[src/rtl/matmul_sched.sv]
// matmul_sched: walks every C[i][j] of an N x N product.
// For each element it clears the MAC, then runs N accumulate cycles with
// the A/B mux selects. It then holds the result under a valid/ready
// handshake until the sink accepts it. Results come out in row-major order.
// Every output is decoded from registered state, so neither start nor
// res_ready has a combinational path to an output.
module matmul_sched #(
    parameter int N = 3
) (
    input  logic       clk,
    input  logic       reset,
    input  logic       start,
    output logic       busy,
    output logic       done,
    output logic [3:0] a_sel,
    output logic [3:0] b_sel,
    output logic       mac_clr,
    output logic       mac_en,
    output logic       res_valid,
    input  logic       res_ready,
    output logic [3:0] res_idx
);

    localparam logic [3:0] N4  = 4'(N);
    localparam logic [1:0] NM1 = 2'(N - 1);

    typedef enum logic [2:0] {
        S_IDLE,
        S_CLR,
        S_ACC,
        S_WB,
        S_DONE
    } state_t;

    state_t     state, state_nxt;
    logic [1:0] i, j, k;
    logic [1:0] i_nxt, j_nxt, k_nxt;

    // State and counter registers; reset overrides everything.
    always_ff @(posedge clk) begin
        if (reset) begin
            state <= S_IDLE;
            i     <= 2'd0;
            j     <= 2'd0;
            k     <= 2'd0;
        end else begin
            state <= state_nxt;
            i     <= i_nxt;
            j     <= j_nxt;
            k     <= k_nxt;
        end
    end

    // Next-state and counter sequencing.
    always_comb begin
        state_nxt = state;
        i_nxt     = i;
        j_nxt     = j;
        k_nxt     = k;
        case (state)
            S_IDLE: begin
                if (start) begin
                    state_nxt = S_CLR;
                    i_nxt     = 2'd0;
                    j_nxt     = 2'd0;
                    k_nxt     = 2'd0;
                end
            end
            S_CLR: begin
                k_nxt     = 2'd0;
                state_nxt = S_ACC;
            end
            S_ACC: begin
                // k stays at N-1 on the final accumulate cycle.
                if (k == NM1) state_nxt = S_WB;
                else          k_nxt     = k + 2'd1;
            end
            S_WB: begin
                if (res_ready) begin
                    if (i == NM1 && j == NM1) begin
                        state_nxt = S_DONE;
                    end else begin
                        if (j == NM1) begin
                            j_nxt = 2'd0;
                            i_nxt = i + 2'd1;
                        end else begin
                            j_nxt = j + 2'd1;
                        end
                        state_nxt = S_CLR;
                    end
                end
            end
            S_DONE: begin
                i_nxt     = 2'd0;
                j_nxt     = 2'd0;
                k_nxt     = 2'd0;
                state_nxt = S_IDLE;
            end
            default: begin
                state_nxt = S_IDLE;
                i_nxt     = 2'd0;
                j_nxt     = 2'd0;
                k_nxt     = 2'd0;
            end
        endcase
    end

    // Output decode from registered state and counters only.
    always_comb begin
        busy      = 1'b0;
        done      = 1'b0;
        a_sel     = 4'd0;
        b_sel     = 4'd0;
        mac_clr   = 1'b0;
        mac_en    = 1'b0;
        res_valid = 1'b0;
        res_idx   = 4'd0;
        case (state)
            S_CLR: begin
                busy    = 1'b1;
                mac_clr = 1'b1;
            end
            S_ACC: begin
                busy   = 1'b1;
                mac_en = 1'b1;
                a_sel  = {2'b00, i} * N4 + {2'b00, k};
                b_sel  = {2'b00, k} * N4 + {2'b00, j};
            end
            S_WB: begin
                busy      = 1'b1;
                res_valid = 1'b1;
                res_idx   = {2'b00, i} * N4 + {2'b00, j};
            end
            S_DONE: begin
                busy = 1'b1;
                done = 1'b1;
            end
            default: ;
        endcase
    end

endmodule

[config.mk]
export PLATFORM = asap7
export DESIGN_NAME = matmul_sched
export DESIGN_NICKNAME = d
export VERILOG_FILES = /design/src/rtl/matmul_sched.sv
export SDC_FILE = /design/constraint.sdc
export NUM_CORES = 1
export LEC_CHECK = 0
export BUFFER_PORTS_ARGS = -buffer_cell BUFx2_ASAP7_75t_R
export CORE_AREA = 1.2 1.2 5.9 6.1
export CORNER = TC
export DETAILED_ROUTE_END_ITERATION = 10
export DIE_AREA = 0 0 7.1 7.3
export PLACE_DENSITY_LB_ADDON = 0.05
export SLEW_MARGIN = 30
export SYNTH_ARGS = -nofsm -noshare
export SYNTH_HDL_FRONTEND = slang
export SYNTH_SLANG_ARGS = --single-unit
[constraint.sdc]
# times in ps, capacitances in fF
create_clock -name clk -period 780 [get_ports clk]
set_input_delay 195 -clock clk [delete_from_list [all_inputs] [get_ports clk]]
set_output_delay 195 -clock clk [all_outputs]
set_load 2 [all_outputs]
# Word-level counts from Yosys, hierarchy flattened
# Index checks and enable logic that the tools add are counted.
# totals
reg_bits	9
in_bits	4
out_inout_bits	17
word_cells	59
# op_classes
addsub	6
mul	2
eq_ne	13
muxes	24
bitwise	2
n_reduce_logical	8
# op_table
operator	n
case mux 2 bit (3 select lines)	3
two-way mux 2 bit	8
adder 4 x 2 -> 4 bit	3
two-way mux 3 bit	4
two-way mux 4 bit	3
inequality test 2 bit, second input constant	6
case mux 3 bit (4 select lines)	1
multiplier 2 x 2 -> 4 bit, second input constant	2
adder 2 x 1 -> 2 bit, second input constant	3
== test 2 bit, second input constant	3
== test 3 x 2 -> 1 bit, second input constant	2
AND reduction 3 bit	2
two-way mux 1 bit	5
AND reduction 5 bit	1
AND reduction 4 bit	1
OR reduction 4 bit	1
== test 3 x 1 -> 1 bit, second input constant	1
== test 3 bit, second input constant	1
logical NOT 3 bit	1
NOT 1 bit	2
OR reduction 2 bit	1
logical AND 1 bit	1

# Logic depth before layout (Yosys ltp)
# Gate-level depths: netlist (run 1).
# logic_depth
ltp_word	5
mapped_depth	6

# Worst setup path before layout (run 1)
# OpenSTA, ideal clock, no wires.
# synth_path
path_type	register to output
start	register k[1]
end	output port b_sel[2]
t_arrival_ps	243.2
required_ps	585.0
setup_slack_ps	341.8
stages_incl_launch_ff	6
n_path_buf	0
cell_sequence	DFFHQNx1 > INVx1 > FAx1 > OR3x1 > INVx1 > OA21x2
# synth_via
elab_chain_cells	3
# synth_lines
item	line_no	rtl
start: declaration	36	logic [1:0] i, j, k;
start signal: assignment	50	k <= k_nxt;
multiplier 2 x 2 -> 4 bit	127	b_sel = {2'b00, k} * N4 + {2'b00, j};
adder 4 x 2 -> 4 bit	127	
two-way mux 4 bit	118	case (state)
end: declaration	16	output logic [3:0] b_sel,
# Every way passes these cells.

# Worst setup path after layout (run 1)
# layout_path
start	register k[0]
end	output port b_sel[2]
# The elaborated chain is that of the path after synthesis.

==> run_results.csv, run 1 <==
group,metric,value,unit
global_routing,grt_start_max_net_pins,15,
setup_path,timing.critical_path.from_type,"register",
floorplan,chipWidth,7.10,um
logic_synthesis,synth.cell_area,12.2,um^2
logic_synthesis,mappedNetlistNets,107,
floorplan,floorplan.core_area,21.3,um^2
sta,timing.final.ws_setup,256,ps
clock_network,cts-hold-fix-buffers,0,
setup_path,worst-r2r-setup-slack,548,ps
sta,fmax,1.91,GHz
sta,timing.final.max_slew_violations,0,
sta,slew-limit-headroom,66.3,%
place,place_hpwl,179,um
sta,fin_tns_setup,0,ps
sta,worst_pin_slew,108,ps
global_routing,grt.total_usage,6.16,%
drt,maxUsedRoutingLayer,"M5",
finish,final_layout_size_suffix_gt1_share,52.9,%
min_path,min_path_cells,2,
sta,setup_viol,0,
setup_path,cp.arrival,329,ps
drt,drtAntennaViolNets,0,
clock_network,max-clock-path-buffers,2,
place,global_placement_routability_congestion,0.493,
finish,final.fill_count,131,
floorplan,floorplan.die.height,7.30,um
setup_path,timing.critical_path.mode_cell,"INVx1",
drt,drtIter0Drc,11,
clock_network,post_cts.repair.setup_buffers,0,
sta,final.period_utilization,67.1,%
finish,final_common_cell,"BUFx2",
logic_synthesis,synthDistinctLibCells,31,
clock_network,cts_made_buffers,3,
setup_path,reg2reg_depth,4,
clock_network,clkSinkCount,9,
min_path,worst_hold_startpoint,"k[1]$_SDFFE_PP0P_",
drt,finalWirelength,240,um
floorplan,floorplan.initialDensity,57.4,%
place,io_buffer_count,20,
setup_path,timing.critical_path.required,585,ps
sta,period_needed,524,ps
drt,wirelength_m2,93,um
outcome,run_status,"finished, final reports clean",
finish,layout.cells.non_filler,153,
finish,flow.area_growth_from_synthesis,16.7,%
setup_path,cpLargestDelayFamily,"flip-flops",
logic_synthesis,synth_top_cell_by_area,"DFFHQNx1",
min_path,min_to,"k[1]$_SDFFE_PP0P_",
setup_path,worst-setup-path-type,"reg -> out",
sta,worst_clk_skew,2.06,ps
floorplan,top_level_port_count,21,
setup_path,worst_r2r_startpoint,"i[0]$_SDFFE_PP0P_",
pwr,power,0.0389,mW
floorplan,fp-row-count,17,
global_routing,globalRouteOverflowTotal,0,
setup_path,slowest_cell_on_the_critical_path,"DFFHQNx1",
drt,m3WireLength,112,um
clock_network,clock_tree.root_cell,"BUFx2",
setup_path,setup.worst_path.end_class,"output port",
setup_path,path_cells,"INVx1 > FAx1 > OR3x1 > INVx1 > OA21x2 > BUFx2",
drt,avgViaCountPerCell,6.35,
place,place.detailed.instances,149,
drt,drt_drc_violations_left,0,
finish,diodes,0,
pwr,power.static_leakage,14.3,nW
logic_synthesis,postSynthRegisterBits,9,
finish,area.sequential,2.62,um^2
clock_network,tritoncts_clock_tree,"done",
finish,net_count_of_the_finished_layout,127,
clock_network,clkTransAtPathRegs,19,ps
pwr,power_density,2730,nW/um^2
clock_network,clock_tree.htree_level_count,1,
drt,route.m4.wl,27,um
setup_path,crit-reg2reg-capture,"i[1]$_SDFFE_PP0P_",
setup_path,critical_path_buf_inv_count,3,
floorplan,die_area,51.8,um^2
logic_synthesis,post_synth.cell_area_avg,0.122,um^2
drt,routed_vias,971,
min_path,min_delay_worst_type,"reg -> reg",
global_routing,grt_first_pass_wirelength,408,um
place,dp_slack,302,ps
flow_run,number_of_max_capacitance_violations_reported,0,
setup_path,critPathMaxStageDelay,85,ps
logic_synthesis,yosys-top-cells-area,"DFFHQNx1 (21%), OA211x2 (6.7%), OA21x2 (6.7%)",
finish,area_used_by_multi_input_combinational_logic,8.21,um^2
finish,final_cell_mix,"BUFx2 (24), INVx1 (13), AND3x1 (9), DFFHQNx1 (9), OA21x2 (8)",
logic_synthesis,yosysSeqAreaShare,21.5,%
sta,report.final.hold_viol_count,0,
logic_synthesis,synthesis.instances,100,
clock_network,clk-insertion-delay-late,39,ps
logic_synthesis,yosysWarningCount,1,
sta,grt_setup_unrepaired,"no",
pwr,vdd_drop_max,1030,uV
setup_path,timing.critical_path.fanout_max,9,
clock_network,ctsResizeCount,0,
drt,firstDrtPassIters,2,
logic_synthesis,synth_top_cell_area_share,21.5,%
global_routing,vias_in_the_first_global_route,895,
drt,post_drt_wl_per_cell,1.57,um
registers in the layout, summed over array words and instances (netlist names):
name   count
i          2
j          2
state      3
k          2
synth_stat cells (all sizes together):
library cell and instances:
AND2 8, AND3 10, AND4 7, AND5 1, AO21 3, AO211 1, AO221 1, AOI21 1
BUF 5, DFFHQN 9, FA 3, INV 15, NAND2 3, NOR2 7, OA21 8, OA211 7
OAI21 2, OR3 1, XNOR2 3, XOR2 5
layout make-up:
class | count | area share (%)
inverters | 15 | 4.90
flip-flops and latches | 9 | 18.4
clock buffers | 4 | 2.04
well taps | 34 | 6.95
multi-input cells | 71 | 57.5
repair buffers | 20 | 10.2
routing by layer:
layer,vias up,global-route usage [%]
M6,0,0
M4,10,2.27
M2,510,14.0
M7,-,0
M1,374,-
M3,77,11.7
M5,0,1.97
tightest hold or removal path, stage by stage (launching register included):
cell and delay (ps):
DFFHQNx1 64, NOR2x1 16, AO21x1 20
through the flow:
step / utilization (%) / hold slack (ps) / cell area [um^2]
2_1_floorplan: - / 80.0 / 12.2
3_3_place_gp: 65.6 / 84.1 / 14.0
3_5_place_dp: 65.6 / 86.2 / 14.0
4_1_cts: 67.0 / 86.5 / 14.3
5_1_grt: 67.0 / 89.1 / 14.3
6_report: 67.0 / 87.0 / 14.3
cells by family after synthesis:
group,Yosys count,share of synthesized area (%)
compound gates,23,21.6
flops,9,21.5
simple gates,37,30.0
xor+xnor,8,10.5
fa+ha+maj,3,5.01
buf+inv,20,11.4
worst max path at each step:
stage | from | to | slack [ps] | cells after the start
after floorplan | k[1]$_SDFFE_PP0P_ | b_sel[2] | 342 | 5
after global placement | k[0]$_SDFFE_PP0P_ | b_sel[2] | 310 | 6
after detailed placement | k[0]$_SDFFE_PP0P_ | b_sel[2] | 302 | 6
after CTS | k[0]$_SDFFE_PP0P_ | b_sel[2] | 258 | 6
after global routing | k[0]$_SDFFE_PP0P_ | b_sel[2] | 244 | 6
final | k[0]$_SDFFE_PP0P_ | b_sel[2] | 256 | 6
power breakdown:
group,switching [mW],internal (mW)
logic,0.00575,0.00598
registers,0.00216,0.0148
clock network,0.00501,0.00518
total,0.0129,0.0260
(Power assumes the default switching activity.)
==> inputs of run 2 (changes only) <==
Settings changed: CORE_AREA 1.2 1.2 5.9 6.1 to 1.2 1.2 6.1 6.3, DIE_AREA 0 0 7.1 7.3 to 0 0 7.3 7.5.
Clock period 780 ps to 525 ps, I/O delays scaled along.
==> run_results.csv, run 2 (synthesized netlist as in run 1, its figures left out) <==
group,metric,value,unit
pwr,vdd_drop_max,1680,uV
sta,period_needed,457,ps
pwr,clockPowerShare,26.3,%
finish,diodes,0,
floorplan,fp-row-count,18,
floorplan,chipWidth,7.30,um
clock_network,clock_tree.root_cell,"BUFx2",
place,place_hpwl,184,um
clock_network,cts-hold-fix-buffers,0,
sta,slew-limit-headroom,65.6,%
min_path,min_path_cells,2,
pwr,seqPwrFrac,43.7,%
place,io_buffer_count,20,
drt,routed_vias,900,
sta,worst_pin_slew,110,ps
place,place.detailed.instances,151,
sta,worst_clk_skew,1.98,ps
clock_network,clock_tree.htree_level_count,1,
finish,largest-register,"state",
sta,report.final.hold_viol_count,0,
pwr,netSwitchingPower,0.0190,mW
drt,finalWirelength,232,um
floorplan,floorplan.core_area,23.4,um^2
setup_path,cp.arrival,326,ps
sta,grt_setup_unrepaired,"no",
setup_path,worst-setup-path-type,"reg -> out",
setup_path,reg2reg_depth,4,
finish,final_common_cell,"BUFx2",
clock_network,clkSinkCount,9,
setup_path,setup.worst_path.end_class,"output port",
pwr,p_sw_share,33.0,%
finish,layout.core_utilization,61.4,%
min_path,worst_hold_startpoint,"k[1]$_SDFFE_PP0P_",
clock_network,clk-insertion-delay-late,39,ps
sta,fmax,2.19,GHz
drt,wirelength_m2,96,um
global_routing,globalRouteOverflowTotal,0,
finish,final_layout_size_suffix_gt1_share,52.9,%
setup_path,timing.critical_path.required,394,ps
global_routing,grt.total_usage,5.54,%
global_routing,vias_in_the_first_global_route,871,
finish,layout.cells.non_filler,155,
finish,max_reg_flops,3,
sta,setup_viol,0,
outcome,run_status,"finished, final reports clean",
finish,net_count_of_the_finished_layout,127,
min_path,min_to,"k[1]$_SDFFE_PP0P_",
sta,holdWs,85.9,ps
clock_network,cts_made_buffers,3,
flow_run,number_of_max_capacitance_violations_reported,0,
drt,drtAntennaViolNets,0,
drt,firstDrtPassIters,2,
pwr,combinationalPowerShare,30.1,%
setup_path,timing.critical_path.from_type,"register",
drt,drt_drc_violations_left,0,
floorplan,top_level_port_count,21,
clock_network,clkTransAtPathRegs,19,ps
floorplan,floorplan.die.height,7.50,um
pwr,internal-power,0.0386,mW
setup_path,timing.critical_path.fanout_max,9,
finish,flow.area_growth_from_synthesis,17.2,%
drt,avgViaCountPerCell,5.81,
drt,route.m4.wl,19,um
floorplan,floorplan.initialDensity,52.4,%
setup_path,worst-r2r-setup-slack,296,ps
pwr,power_density,4020,nW/um^2
sta,timing.final.max_slew_violations,0,
sta,fin_tns_setup,0,ps
global_routing,grt_start_max_net_pins,15,
clock_network,post_cts.repair.setup_buffers,0,
setup_path,worst_r2r_startpoint,"state[1]$_SDFFE_PP0P_",
floorplan,die_area,54.8,um^2
drt,drtIter0Drc,17,
drt,m3WireLength,110,um
clock_network,max-clock-path-buffers,2,
place,global_placement_routability_congestion,0.487,
finish,final_cell_mix,"BUFx2 (24), INVx1 (13), AND3x1 (9), DFFHQNx1 (9), OA21x2 (8)",
drt,post_drt_wl_per_cell,1.50,um
sta,final.period_utilization,87.1,%
min_path,min_delay_worst_type,"reg -> reg",
pwr,power.static_leakage,14.3,nW
clock_network,ctsResizeCount,0,
global_routing,grt_first_pass_wirelength,389,um
setup_path,crit-reg2reg-capture,"i[0]$_SDFFE_PP0P_",
clock_network,tritoncts_clock_tree,"done",
-- run 2: cell counts in the layout (fill, tap and decap cells not counted) --
No cell type changed its count.
-- run 2: how the worst max path moves through the flow --
stage                            from  endpoint  slack, ps  cells past startpoint
CTS                 k[0]$_SDFFE_PP0P_  b_sel[2]         67                      6
global placement    k[0]$_SDFFE_PP0P_  b_sel[2]        118                      6
finish              k[0]$_SDFFE_PP0P_  b_sel[2]         68                      6
floorplan           k[1]$_SDFFE_PP0P_  b_sel[2]        151                      5
detailed placement  k[0]$_SDFFE_PP0P_  b_sel[2]        112                      6
global route        k[0]$_SDFFE_PP0P_  b_sel[2]         51                      6
-- run 2: metrics by stage --
step | total power [mW] | setup slack [ps] | cell area [um^2]
floorplan | 0.0416 | 151 | 12.2
global placement | 0.0433 | 118 | 14.0
detailed placement | 0.0434 | 112 | 14.0
CTS | 0.0579 | 66.9 | 14.3
global route | 0.0597 | 51.2 | 14.3
finish | 0.0577 | 67.9 | 14.3
-- run 2: area by class of cell --
cell class | count | area, um^2
multi-input combinational | 71 | 8.21
tap | 36 | 1.05
inverter | 15 | 0.700
clock buffer | 4 | 0.292
timing repair buffer | 20 | 1.46
fill | 148 | 9.03
sequential | 9 | 2.62
-- run 2: power by group through the flow --
stage | Clock (mW) | Combinational [mW] | Sequential, mW
final | 0.0151 | 0.0173 | 0.0252
after floorplan | 0 | 0.0166 | 0.0250
after CTS | 0.0152 | 0.0175 | 0.0252
after detailed placement | 0 | 0.0174 | 0.0260
after global routing | 0.0161 | 0.0183 | 0.0253
after global placement | 0 | 0.0174 | 0.0259
-- run 2: metal layers --
layer,up-vias,share of wire (%),global-route usage (%)
M2,471,41,12.9
M6,0,0,0
M5,0,2.2,2.21
M3,46,47,10.2
M1,373,-,-
M7,-,0,0
M4,10,8.2,1.82
-- run 2: worst max-delay path, cell delays in order, from the launching register on --
cell and delay [ps]:
DFFHQNx1 84, INVx1 39, FAx1 72, OR3x1 40
INVx1 10, OA21x2 20, BUFx2 20
